**config.mk**
```make
export PLATFORM = ihp-sg13g2
export DESIGN_NAME = mano_seq_ctrl
export DESIGN_NICKNAME = d
export VERILOG_FILES = /design/src/rtl/mano_ctrl_pkg.sv /design/src/rtl/mano_seq_cnt.sv /design/src/rtl/mano_seq_ctrl.sv
export SDC_FILE = /design/constraint.sdc
export NUM_CORES = 1
export LEC_CHECK = 0
export BUFFER_PORTS_ARGS = -buffer_cell sg13g2_buf_2
export CORE_AREA = 35 35 98 101
export DETAILED_ROUTE_END_ITERATION = 8
export DIE_AREA = 0 0 133 136
export PLACE_DENSITY = 0.69
export SLEW_MARGIN = 20
export SYNTH_ARGS = -nofsm -noshare
export SYNTH_HDL_FRONTEND = slang
export SYNTH_SLANG_ARGS = --single-unit
export TNS_END_PERCENT = 10
```
**constraint.sdc**
```tcl
create_clock -name clk -period 1.11 [get_ports clk]
set_clock_uncertainty 0.1 [all_clocks]
set_input_delay 0.0555 -clock clk [delete_from_list [all_inputs] [get_ports clk]]
set_output_delay 0.0555 -clock clk [all_outputs]
set_load 0.02 [all_outputs]
```
**src/rtl/mano_ctrl_pkg.sv**
```systemverilog
// Shared types and constants for the MANO instruction-cycle sequencer.
package mano_ctrl_pkg;

   typedef enum logic [2:0] {
      IDLE      = 3'd0,
      FETCH     = 3'd1,
      DECODE    = 3'd2,
      INDIRECT  = 3'd3,
      EXECUTE   = 3'd4,
      INTERRUPT = 3'd5,
      HALT      = 3'd6
   } state_t;

   // Timing indices of the fixed instruction-cycle phases
   localparam int T_FETCH0 = 0;
   localparam int T_FETCH1 = 1;
   localparam int T_DECODE = 2;
   localparam int T_IND    = 3;

   // D7 selects register-reference / I/O instructions
   localparam int D_IO_REG = 7;

   // HLT is the register-reference instruction with IR[0] set
   function automatic logic is_hlt(input logic [7:0] d_op, input logic ir_i, input logic ir_hlt);
      return d_op[D_IO_REG] & ~ir_i & ir_hlt;
   endfunction

endpackage

```
**src/rtl/mano_seq_cnt.sv**
```systemverilog
// Sequence counter SC with clear/increment and one-hot T decode.
module mano_seq_cnt #(
   parameter int SC_W = 4
) (
   input  logic                  clk,
   input  logic                  rst_n,
   input  logic                  clr,
   input  logic                  inc,
   output logic [SC_W-1:0]       sc,
   output logic [(1<<SC_W)-1:0]  t
);

   logic [SC_W-1:0] sc_q;
   logic [SC_W-1:0] sc_d;

   // Next count: clear has priority over increment
   always_comb begin
      sc_d = sc_q;
      if (clr) begin
         sc_d = {SC_W{1'b0}};
      end else if (inc) begin
         sc_d = sc_q + SC_W'(1);
      end else begin
         sc_d = sc_q;
      end
   end

   // Counter register
   always_ff @(posedge clk or negedge rst_n) begin
      if (!rst_n) begin
         sc_q <= {SC_W{1'b0}};
      end else begin
         sc_q <= sc_d;
      end
   end

   // One-hot decode of the current count
   always_comb begin
      t       = {(1<<SC_W){1'b0}};
      t[sc_q] = 1'b1;
   end

   assign sc = sc_q;

endmodule

```
**src/rtl/mano_seq_ctrl.sv**
```systemverilog
// MANO instruction-cycle sequencer: SC/T timing, R flip-flop and micro-op strobes.
module mano_seq_ctrl
   import mano_ctrl_pkg::*;
#(
   parameter int SC_W     = 4,
   parameter int EXEC_MAX = 15
) (
   input  logic                  clk,
   input  logic                  rst_n,
   input  logic                  run,
   input  logic                  ir_i,
   input  logic [7:0]            d_op,
   input  logic                  ir_hlt,
   input  logic                  ien,
   input  logic                  fgi,
   input  logic                  fgo,
   input  logic                  exec_done,
   output logic [(1<<SC_W)-1:0]  t,
   output logic                  ar_ld_pc,
   output logic                  ir_ld_mem,
   output logic                  pc_inc,
   output logic                  ar_ld_ir,
   output logic                  ar_ld_mem,
   output logic                  int_save,
   output logic                  int_wr,
   output logic                  ien_clr,
   output logic                  exec_en,
   output logic                  r_flag,
   output logic                  halted,
   output logic                  fault
);

   state_t          state_q, state_d;
   logic            r_flag_q, r_flag_d;
   logic            halted_q, halted_d;
   logic            fault_q, fault_d;
   logic            sc_clr_s, sc_inc_s;
   logic            r_set_s, r_clr_s;
   logic [SC_W-1:0] sc_s;
   logic [(1<<SC_W)-1:0] t_s;
   state_t          fetch_tgt_s;

   mano_seq_cnt #(.SC_W(SC_W)) u_cnt (
      .clk   (clk),
      .rst_n (rst_n),
      .clr   (sc_clr_s),
      .inc   (sc_inc_s),
      .sc    (sc_s),
      .t     (t_s)
   );

   // R flip-flop next value: set by a pending interrupt outside T0..T2, cleared at end of interrupt cycle
   always_comb begin
      r_set_s = 1'b0;
      r_clr_s = 1'b0;
      if ((state_q == FETCH) || (state_q == DECODE) || (state_q == INDIRECT) || (state_q == EXECUTE)) begin
         r_set_s = ~t_s[0] & ~t_s[1] & ~t_s[2] & ~r_flag_q & ien & (fgi | fgo);
      end else begin
         r_set_s = 1'b0;
      end
      if ((state_q == INTERRUPT) && t_s[2]) begin
         r_clr_s = 1'b1;
      end else begin
         r_clr_s = 1'b0;
      end
      if (r_set_s) begin
         r_flag_d = 1'b1;
      end else if (r_clr_s) begin
         r_flag_d = 1'b0;
      end else begin
         r_flag_d = r_flag_q;
      end
      // A new instruction cycle becomes an interrupt cycle whenever R will be set
      if (r_flag_d) begin
         fetch_tgt_s = INTERRUPT;
      end else begin
         fetch_tgt_s = FETCH;
      end
   end

   // Next-state, counter control and status flags
   always_comb begin
      state_d  = state_q;
      halted_d = halted_q;
      fault_d  = fault_q;
      sc_clr_s = 1'b0;
      sc_inc_s = 1'b0;
      case (state_q)
         IDLE: begin
            sc_clr_s = 1'b1;
            if (run) begin
               state_d = fetch_tgt_s;
            end else begin
               state_d = IDLE;
            end
         end
         FETCH: begin
            sc_inc_s = 1'b1;
            if (t_s[T_FETCH1]) begin
               state_d = DECODE;
            end else begin
               state_d = FETCH;
            end
         end
         DECODE: begin
            if (is_hlt(d_op, ir_i, ir_hlt)) begin
               state_d  = HALT;
               sc_clr_s = 1'b1;
               halted_d = 1'b1;
            end else if (ir_i && !d_op[D_IO_REG]) begin
               state_d  = INDIRECT;
               sc_inc_s = 1'b1;
            end else begin
               state_d  = EXECUTE;
               sc_inc_s = 1'b1;
            end
         end
         INDIRECT: begin
            state_d  = EXECUTE;
            sc_inc_s = 1'b1;
         end
         EXECUTE: begin
            if (exec_done) begin
               state_d  = fetch_tgt_s;
               sc_clr_s = 1'b1;
            end else if (sc_s == SC_W'(EXEC_MAX)) begin
               state_d  = HALT;
               sc_clr_s = 1'b1;
               fault_d  = 1'b1;
            end else begin
               sc_inc_s = 1'b1;
            end
         end
         INTERRUPT: begin
            if (t_s[2]) begin
               state_d  = FETCH;
               sc_clr_s = 1'b1;
            end else begin
               sc_inc_s = 1'b1;
            end
         end
         HALT: begin
            sc_clr_s = 1'b1;
            if (run) begin
               state_d  = fetch_tgt_s;
               halted_d = 1'b0;
            end else begin
               state_d  = HALT;
            end
         end
         default: begin
            state_d  = IDLE;
            sc_clr_s = 1'b1;
         end
      endcase
   end

   // Control state and flag registers
   always_ff @(posedge clk or negedge rst_n) begin
      if (!rst_n) begin
         state_q  <= IDLE;
         r_flag_q <= 1'b0;
         halted_q <= 1'b0;
         fault_q  <= 1'b0;
      end else begin
         state_q  <= state_d;
         r_flag_q <= r_flag_d;
         halted_q <= halted_d;
         fault_q  <= fault_d;
      end
   end

   // Micro-op strobes are decoded from state and T in the same cycle
   assign ar_ld_pc  = (state_q == FETCH)     & t_s[T_FETCH0];
   assign ir_ld_mem = (state_q == FETCH)     & t_s[T_FETCH1];
   assign pc_inc    = ((state_q == FETCH)    & t_s[T_FETCH1]) |
                      ((state_q == INTERRUPT) & t_s[2]);
   assign ar_ld_ir  = (state_q == DECODE)    & t_s[T_DECODE];
   assign ar_ld_mem = (state_q == INDIRECT)  & t_s[T_IND];
   assign int_save  = (state_q == INTERRUPT) & t_s[0];
   assign int_wr    = (state_q == INTERRUPT) & t_s[1];
   assign ien_clr   = (state_q == INTERRUPT) & t_s[2];
   assign exec_en   = (state_q == EXECUTE);
   assign t         = t_s;
   assign r_flag    = r_flag_q;
   assign halted    = halted_q;
   assign fault     = fault_q;

endmodule

```
**ihp-sg13g2_excerpts/config.mk**
```make
# From ihp-sg13g2/config.mk (excerpt)
# A value set with ?= is a default, which the design's own settings replace.
export DONT_USE_CELLS += \
sg13g2_lgcp_1 \
sg13g2_sighold \
sg13g2_slgcp_1 \
sg13g2_dfrbp_2
export MIN_ROUTING_LAYER    ?= Metal2
export MAX_ROUTING_LAYER    ?= Metal5
```
**ihp-sg13g2_excerpts/tech.lef**
```lef
# From ihp-sg13g2/lef/sg13g2_tech.lef (excerpt)
LAYER Metal1
  TYPE ROUTING ;
  DIRECTION HORIZONTAL ;
  PITCH 0.42 ;
  WIDTH 0.16 ;
END Metal1
LAYER Metal2
  TYPE ROUTING ;
  DIRECTION VERTICAL ;
  PITCH 0.48 ;
  WIDTH 0.20 ;
END Metal2
LAYER Metal3
  TYPE ROUTING ;
  DIRECTION HORIZONTAL ;
  PITCH 0.42 ;
  WIDTH 0.20 ;
END Metal3
LAYER Metal4
  TYPE ROUTING ;
  DIRECTION VERTICAL ;
  PITCH 0.48 ;
  WIDTH 0.20 ;
END Metal4
LAYER Metal5
  TYPE ROUTING ;
  DIRECTION HORIZONTAL ;
  PITCH 0.42 ;
  WIDTH 0.20 ;
END Metal5
# From ihp-sg13g2/lef/sg13g2_stdcell.lef (excerpt)
SITE CoreSite
  CLASS CORE ;
  SIZE 0.48 BY 3.78 ;
END CoreSite
```
**ihp-sg13g2_excerpts/setRC.tcl**
```tcl
# From ihp-sg13g2/setRC.tcl (excerpt)
# kohm/um and pF/um, for estimates until the routed wires are extracted.
set_layer_rc -layer Metal2 -resistance 2.53519E-03 -capacitance 1.69121E-04
set_layer_rc -layer Metal3 -resistance 1.54329E-03 -capacitance 1.82832E-04
set_layer_rc -layer Metal4 -resistance 6.31424E-04 -capacitance 1.66454E-04
set_layer_rc -layer Metal5 -resistance 6.84051E-04 -capacitance 8.57431E-05
set_wire_rc -signal -resistance 2.07259E-03 -capacitance 1.73072E-04
set_wire_rc -clock -resistance 2.48603E-03 -capacitance 1.44812E-04
```
**ihp-sg13g2_excerpts/cells.lib**
```liberty
/* An excerpt, not the whole library; the values are those that the flow read. It holds, for a
   selection of cell families, the type with the most instances after synthesis. It also covers part
   of the worst setup path after layout. Some of that path's arcs have their delay table, in full.
   The other tables are samples, cut to their first index points. Other cells, attributes and tables
   are omitted. */
/* ihp-sg13g2/lib/sg13g2_stdcell_typ_1p20V_25C.lib */
library (sg13g2_stdcell_typ_1p20V_25C) {
  delay_model : table_lookup;
  capacitive_load_unit (1,pf);
  leakage_power_unit : "1pW";
  time_unit : "1ns";
  voltage_unit : "1V";
  nom_temperature : 25;
  nom_voltage : 1.2;
  operating_conditions (sg13g2_stdcell_typ_1p20V_25C) {
    process : 1;
    temperature : 25;
    voltage : 1.2;
  }
  power_lut_template (POWER_7x7ds1) {
    variable_1 : input_transition_time;
    variable_2 : total_output_net_capacitance;
  }
  lu_table_template (TIMING_DELAY_7x7ds1) {
    variable_1 : input_net_transition;
    variable_2 : total_output_net_capacitance;
  }
  power_lut_template (passive_POWER_7x1ds1) {
    variable_1 : input_transition_time;
  }
  cell (sg13g2_buf_8) {
    area : 23.5872;
    pin (X) {
      direction : "output";
      function : "A";
      max_capacitance : 2.4;
      timing () {
        related_pin : "A";
        timing_sense : positive_unate;
        timing_type : combinational;
        cell_fall (TIMING_DELAY_7x7ds1) {
          index_1 ("0.0186, 0.0966, 0.174, 0.3294, 0.6408, 1.263, 2.5074");
          index_2 ("0.001, 0.1872, 0.312, 0.5184, 0.864, 1.44, 2.4");
          values ( \
            "0.0630408, 0.128584, 0.164302, 0.222447, 0.319423, 0.480942, 0.749679", \
            "0.100198, 0.166951, 0.202729, 0.260967, 0.357986, 0.519298, 0.787991", \
            "0.124937, 0.193854, 0.229647, 0.287936, 0.384826, 0.546217, 0.814808", \
            "0.160674, 0.234479, 0.270332, 0.328381, 0.425315, 0.58644, 0.855168", \
            "0.209615, 0.292884, 0.329405, 0.386781, 0.483137, 0.643491, 0.912004", \
            "0.270826, 0.368124, 0.405768, 0.465241, 0.5607, 0.720198, 0.98756", \
            "0.347584, 0.465706, 0.509064, 0.569767, 0.666411, 0.82741, 1.09411" \
          );
        }
      }
    }
    pin (A) {
      direction : "input";
      capacitance : 0.00856578;
    }
  }
  cell (sg13g2_dfrbpq_1) {
    area : 48.9888;
    cell_leakage_power : 510.516;
    pin (Q) {
      direction : "output";
      function : "IQ";
      max_capacitance : 0.3;
    }
    pin (CLK) {
      direction : "input";
      capacitance : 0.00276968;
      internal_power () {
        rise_power (passive_POWER_7x1ds1) {
          index_1 ("0.0186, 0.0966");
          values ( \
            "0.0110468, 0.0106605" \
          );
        }
      }
    }
    pin (D) {
      direction : "input";
      capacitance : 0.00141962;
    }
    pin (RESET_B) {
      direction : "input";
      capacitance : 0.00508666;
    }
    ff (IQ,IQN) {
      clear : "RESET_B'";
      clocked_on : "CLK";
      next_state : "D";
    }
  }
  cell (sg13g2_inv_1) {
    area : 5.4432;
    cell_leakage_power : 63.0032;
    pin (Y) {
      direction : "output";
      function : "!(A)";
      max_capacitance : 0.3;
    }
    pin (A) {
      direction : "input";
      capacitance : 0.00286745;
    }
  }
  cell (sg13g2_nand2b_1) {
    area : 9.072;
    cell_leakage_power : 128.618;
    pin (Y) {
      direction : "output";
      function : "!(!A_N*B)";
      max_capacitance : 0.3;
    }
    pin (A_N) {
      direction : "input";
      capacitance : 0.00224218;
    }
    pin (B) {
      direction : "input";
      capacitance : 0.00302537;
    }
  }
  cell (sg13g2_nor2_1) {
    area : 7.2576;
    cell_leakage_power : 82.9235;
    pin (Y) {
      direction : "output";
      function : "!(A+B)";
      max_capacitance : 0.3;
      internal_power () {
        related_pin : "B";
        rise_power (POWER_7x7ds1) {
          index_1 ("0.0186, 0.0966, 0.174");
          index_2 ("0.001, 0.0234, 0.039");
          values ( \
            "0.00214703, 0.00254861, 0.00255102", \
            "0.00206685, 0.00230515, 0.00233929", \
            "0.00221496, 0.00228389, 0.00230219" \
          );
        }
      }
    }
    pin (A) {
      direction : "input";
      capacitance : 0.00304068;
    }
    pin (B) {
      direction : "input";
      capacitance : 0.00291906;
    }
  }
  cell (sg13g2_o21ai_1) {
    area : 9.072;
    cell_leakage_power : 126.64;
    pin (Y) {
      direction : "output";
      function : "!((A1+A2)*B1)";
      max_capacitance : 0.3;
    }
    pin (A1) {
      direction : "input";
      capacitance : 0.00337155;
    }
    pin (A2) {
      direction : "input";
      capacitance : 0.0033406;
    }
    pin (B1) {
      direction : "input";
      capacitance : 0.00320963;
    }
  }
  cell (sg13g2_or4_2) {
    area : 16.3296;
    pin (X) {
      direction : "output";
      function : "(A+B+C+D)";
      max_capacitance : 0.6;
      timing () {
        related_pin : "C";
        timing_sense : positive_unate;
        timing_type : combinational;
        cell_fall (TIMING_DELAY_7x7ds1) {
          index_1 ("0.0186, 0.0966, 0.174, 0.3294, 0.6408, 1.263, 2.5074");
          index_2 ("0.001, 0.0468, 0.078, 0.1296, 0.216, 0.36, 0.6");
          values ( \
            "0.211683, 0.317055, 0.362439, 0.427945, 0.529267, 0.690957, 0.958094", \
            "0.237544, 0.34299, 0.38849, 0.453937, 0.555329, 0.717549, 0.984535", \
            "0.261005, 0.366737, 0.412051, 0.478225, 0.579426, 0.741458, 1.00834", \
            "0.301231, 0.40928, 0.455174, 0.521538, 0.623385, 0.785825, 1.05291", \
            "0.364606, 0.477684, 0.524316, 0.591568, 0.69439, 0.857331, 1.12471", \
            "0.453635, 0.577724, 0.626715, 0.694955, 0.797825, 0.961236, 1.2299", \
            "0.578839, 0.722045, 0.775719, 0.848553, 0.954379, 1.1182, 1.3852" \
          );
        }
      }
    }
    pin (A) {
      direction : "input";
      capacitance : 0.00256792;
    }
    pin (B) {
      direction : "input";
      capacitance : 0.00249513;
    }
    pin (C) {
      direction : "input";
      capacitance : 0.0024635;
    }
    pin (D) {
      direction : "input";
      capacitance : 0.00237806;
    }
  }
}
```
The excerpt's cells in the synthesized netlist
{"cell_type": "nor2_1", "count": 20, "area_um2": 145.2}
{"cell_type": "inv_1", "count": 11, "area_um2": 59.9}
{"cell_type": "dfrbpq_1", "count": 10, "area_um2": 489.9}
{"cell_type": "nand2b_1", "count": 10, "area_um2": 90.7}
{"cell_type": "o21ai_1", "count": 8, "area_um2": 72.6}
{"cell_type": "buf_8", "count": 1, "area_um2": 23.6}
{"cell_type": "or4_2", "count": 1, "area_um2": 16.3}
{"cell_type": "types not in the excerpt (17)", "count": 53, "area_um2": 531.5}
{"cell_type": "all cells", "count": 114, "area_um2": 1429.6}

Slew, load and delay along the final worst setup path
With extracted wires. A load is pins plus wire; the timer also models wire resistance, so a delay can differ from the table's value at that load.
{"block": "layout_path_start", "path_type": "register to output", "launch_clock_arrival_ns": 0.1669}
{"cell_type": "dfrbpq_2", "pins": "CLK to Q", "edge_in_out": "rise to fall", "wire_delay_in_ns": 0.0000, "input_transition_ns": 0.0665, "fanout": 4, "load_pF": 0.0248, "cell_delay_ns": 0.2220, "t_out_ns": 0.3889}
{"cell_type": "buf_8", "pins": "A to X", "edge_in_out": "fall to fall", "wire_delay_in_ns": 0.0003, "input_transition_ns": 0.0505, "fanout": 5, "load_pF": 0.0242, "cell_delay_ns": 0.0864, "t_out_ns": 0.4756}
{"cell_type": "or4_2", "pins": "C to X", "edge_in_out": "fall to fall", "wire_delay_in_ns": 0.0001, "input_transition_ns": 0.0252, "fanout": 3, "load_pF": 0.0188, "cell_delay_ns": 0.2546, "t_out_ns": 0.7303}
{"cell_type": "nor3_2", "pins": "C to Y", "edge_in_out": "fall to rise", "wire_delay_in_ns": 0.0002, "input_transition_ns": 0.0761, "fanout": 1, "load_pF": 0.0043, "cell_delay_ns": 0.0788, "t_out_ns": 0.8093}
{"cell_type": "buf_2", "pins": "A to X", "edge_in_out": "rise to rise", "wire_delay_in_ns": 0.0000, "input_transition_ns": 0.0717, "fanout": 1, "load_pF": 0.0275, "cell_delay_ns": 0.1222, "t_out_ns": 0.9315}
{"block": "layout_path_end", "arrival_ns": 0.9322, "required_ns": 0.9545, "path_slack_ns": 0.0223}

==> flow_metrics.py <==
metrics = {
    "synthesis": {
        "sequential_area_share_after_synthesis": 0.3427,
        "synth_commonest_cells": "sg13g2_nor2_1, sg13g2_inv_1, sg13g2_dfrbpq_1, sg13g2_nand2b_1, sg13g2_nor2b_1",
        "synth_top_flop_cell": "sg13g2_dfrbpq_1",
        "syn-instance-count": 114,
        "synth-seq-cells": 10,
        "synthDistinctLibCells": 24,
        "combinational_family_with_the_most_area_after_synthesis": "simple AND/OR/NAND/NOR gates",
        "synth.avg_cell_area_sq_um": 12.54,
        "compound_gate_portion_of_the_synthesized_area": 0.1725,
        "muxShareOfSynthArea": 0.01269,
        "synth_area_leader_cell": "sg13g2_dfrbpq_1",
        "synthesis.yosys.warnings": 1,
        "synth_top_cells_by_area": "sg13g2_dfrbpq_1, sg13g2_nor2_1, sg13g2_nand2b_1",
        "most_common_cell_in_the_synthesized_netlist": "sg13g2_nor2_1",
        "syn-cell-area_sq_um": 1430,
        "yosysTopAreaCellShare": 0.3427,
        "synth_xor_area_frac": 0.01015,
        "postSynthNetCount": 131,
        "post_synth_and_or_nand_nor_area_fraction": 0.3871,
    },
    "die": {
        "core.rowCount": 16,
        "floorplan.die.width_um": 133,
        "die_area_sq_um": 18090,
        "die-height_um": 136,
        "num_io_pins": 45,
        "initial_utilization": 0.3760,
        "tapcell.inserted": 0,
        "design.core.area_sq_um": 3803,
    },
    "cts": {
        "clock-sinks": 10,
        "cts_root_buffer": "sg13g2_buf_2",
        "cts.clk_slew.worst_paths_ns": 0.07,
        "numCtsBuffers": 3,
        "cts_buffer_depth": 2,
        "cts_tree": "built",
        "cts_htree_levels": 1,
        "worstSkewPairLatency_ns": 0.17,
    },
    "setup_path": {
        "critPathKind": "reg2out",
        "cp.required_ns": 0.95,
        "crit_path_max_incr_delay_ns": 0.25,
        "path_cells": "buf_8 > or4_2 > nor3_2 > buf_2",
        "critPathSlowestCell": "sg13g2_or4_2",
        "crit_path_start_kind": "register",
        "reg2reg_setup_slack_ns": 0.07,
        "critical_path_peak_fanout": 5,
        "cp-end-kind": "output pin",
        "timing.critical_path.arrival_ns": 0.93,
    },
    "pwr": {
        "pwr_total_mw": 2.318,
        "power_per_cell_area_nw_per_um2": 1109,
        "p_leak_nw": 115.6,
        "peakVddDrop_mv": 6.465,
    },
    "global_route": {
        "gr-total-overflow": 0,
        "global_route_wire_length_before_repair_um": 6688,
        "grt_antenna_before_repair": 0,
        "grt_pass1_vias": 965,
        "grt_start_max_net_pins": 9,
        "global_route.usage.total": 0.03398,
    },
    "cells_and_area": {
        "antenna_cells": 0,
        "post_route_cells_drive_above_1_share": 0.3785,
        "final_net_count": 196,
        "final_util": 0.5496,
        "synthToLayoutAreaGrowth_pct": 46.19,
        "layout.cell_area.non_filler_sq_um": 2090,
    },
    "timing": {
        "max_slew_violation_count": 0,
        "finalHoldViolations": 0,
        "worst-slew-pin-transition_ns": 0.2262,
        "grt_setup_unrepaired": "yes",
        "layout_min_cycle_time_ns": 1.088,
        "pins_over_their_fanout_limit": 0,
        "achievable-frequency_mhz": 919.3,
        "timing.slew.headroom": 0.9098,
        "worst_slack_on_hold_paths_ns": 0.06140,
        "setup_violations": 0,
        "period_utilisation_layout": 0.9799,
    },
    "routing": {
        "antenna_left": 0,
        "drt_first_iter_violations": 44,
        "number_of_iterations_in_the_first_detailed_routing_pass": 4,
        "post-route-drc-count": 0,
        "vias_per_cell": 5.373,
        "finalWirelength_um": 4769,
        "total_number_of_vias": 951,
        "detail_route.wl_per_cell_um": 26.94,
    },
    "place": {
        "gpl.final_weighted_congestion": 0.5462,
        "hpwlAfterDp_um": 4016,
        "detailed_place.area_sq_um": 1836,
        "port_buffers": 37,
    },
    "status": {
        "run_status": "complete, no violations",
    },
    "worst_hold_path": {
        "hp_class": "in2reg",
    },
    "job": {
        "maxCapViolCount": 0,
    },
}
## state kept, by name, indices dropped and copies added, names as in the netlist
name	count
u_cnt.sc	4
state_q	3
fault	1
halted	1
r_flag	1
## stage by stage
step / std cells / setup TNS (ns) / setup WS, ns
floorplan: 114 / 0 / 0.03340
global placement: 163 / 0 / 0.1005
detailed placement: 163 / 0 / 0.07578
CTS: 168 / 0 / 0.0002029
global route: 177 / -0.09468 / -0.03407
finish: 177 / 0 / 0.02227
## worst paths after layout
path	from	end	cells after the start
setup / recovery	u_cnt.sc[1]	ar_ld_pc	4
hold / removal	ien	r_flag	5
setup reg to reg	u_cnt.sc[2]	u_cnt.sc[3]	6
hold reg to reg	fault	fault	1
max in group asynchronous	rst_n	u_cnt.sc[3]	3
min in group asynchronous	rst_n	r_flag	2
## worst max-delay path: cells and delay by family, from the launching register on
kind	cells	cell delay, ns
flops	1	0.22
simple gates	2	0.33
buf+inv	2	0.21
## report_power, final
part	switching, mW	internal (mW)
logic	0.754	0.645
registers	0.0986	0.688
clock network	0.0780	0.0539
total	0.931	1.39
## final cells by class
cell class	count	area, sq um
fillers	248	1713
multi-input cells	89	872.7
repair buffers	64	622.3
clock buffers	3	27.22
flip-flops and latches	10	502.6
inverters	11	65.32
## cells by family after synthesis
family          count (synthesis)
simple gates                   63
compound gates                 24
buf+inv                        15
flops                          10
xor+xnor                        1
mux                             1
## timing repair
item	in CTS	in global routing
endpoints found under the setup margin	8	11
hold buffers	1	0
hold endpoints to repair	2	0
pin swaps	1	6
gates resized for setup	10	18
setup buffers	1	10
## placed cells by master, fill, tap and decap left out, types with 5 or more instances in the layout
cell type        count
sg13g2_buf_2        40
sg13g2_buf_1        21
sg13g2_nor2_1       17
sg13g2_inv_1         8
sg13g2_nand2b_1      8
sg13g2_o21ai_1       8
sg13g2_nor2b_1       7
sg13g2_a21oi_1       7
sg13g2_dfrbpq_2      7
sg13g2_buf_8         5
## metal layers
metal	global-route usage	wire (um)	vias to the layer above
Metal5	0	0	-
Metal4	0	86	0
Metal3	0.05765	2158	20
Metal2	0.08088	2524	418
Metal1	-	-	513
No activity file was read; power rests on OpenSTA's default activity.
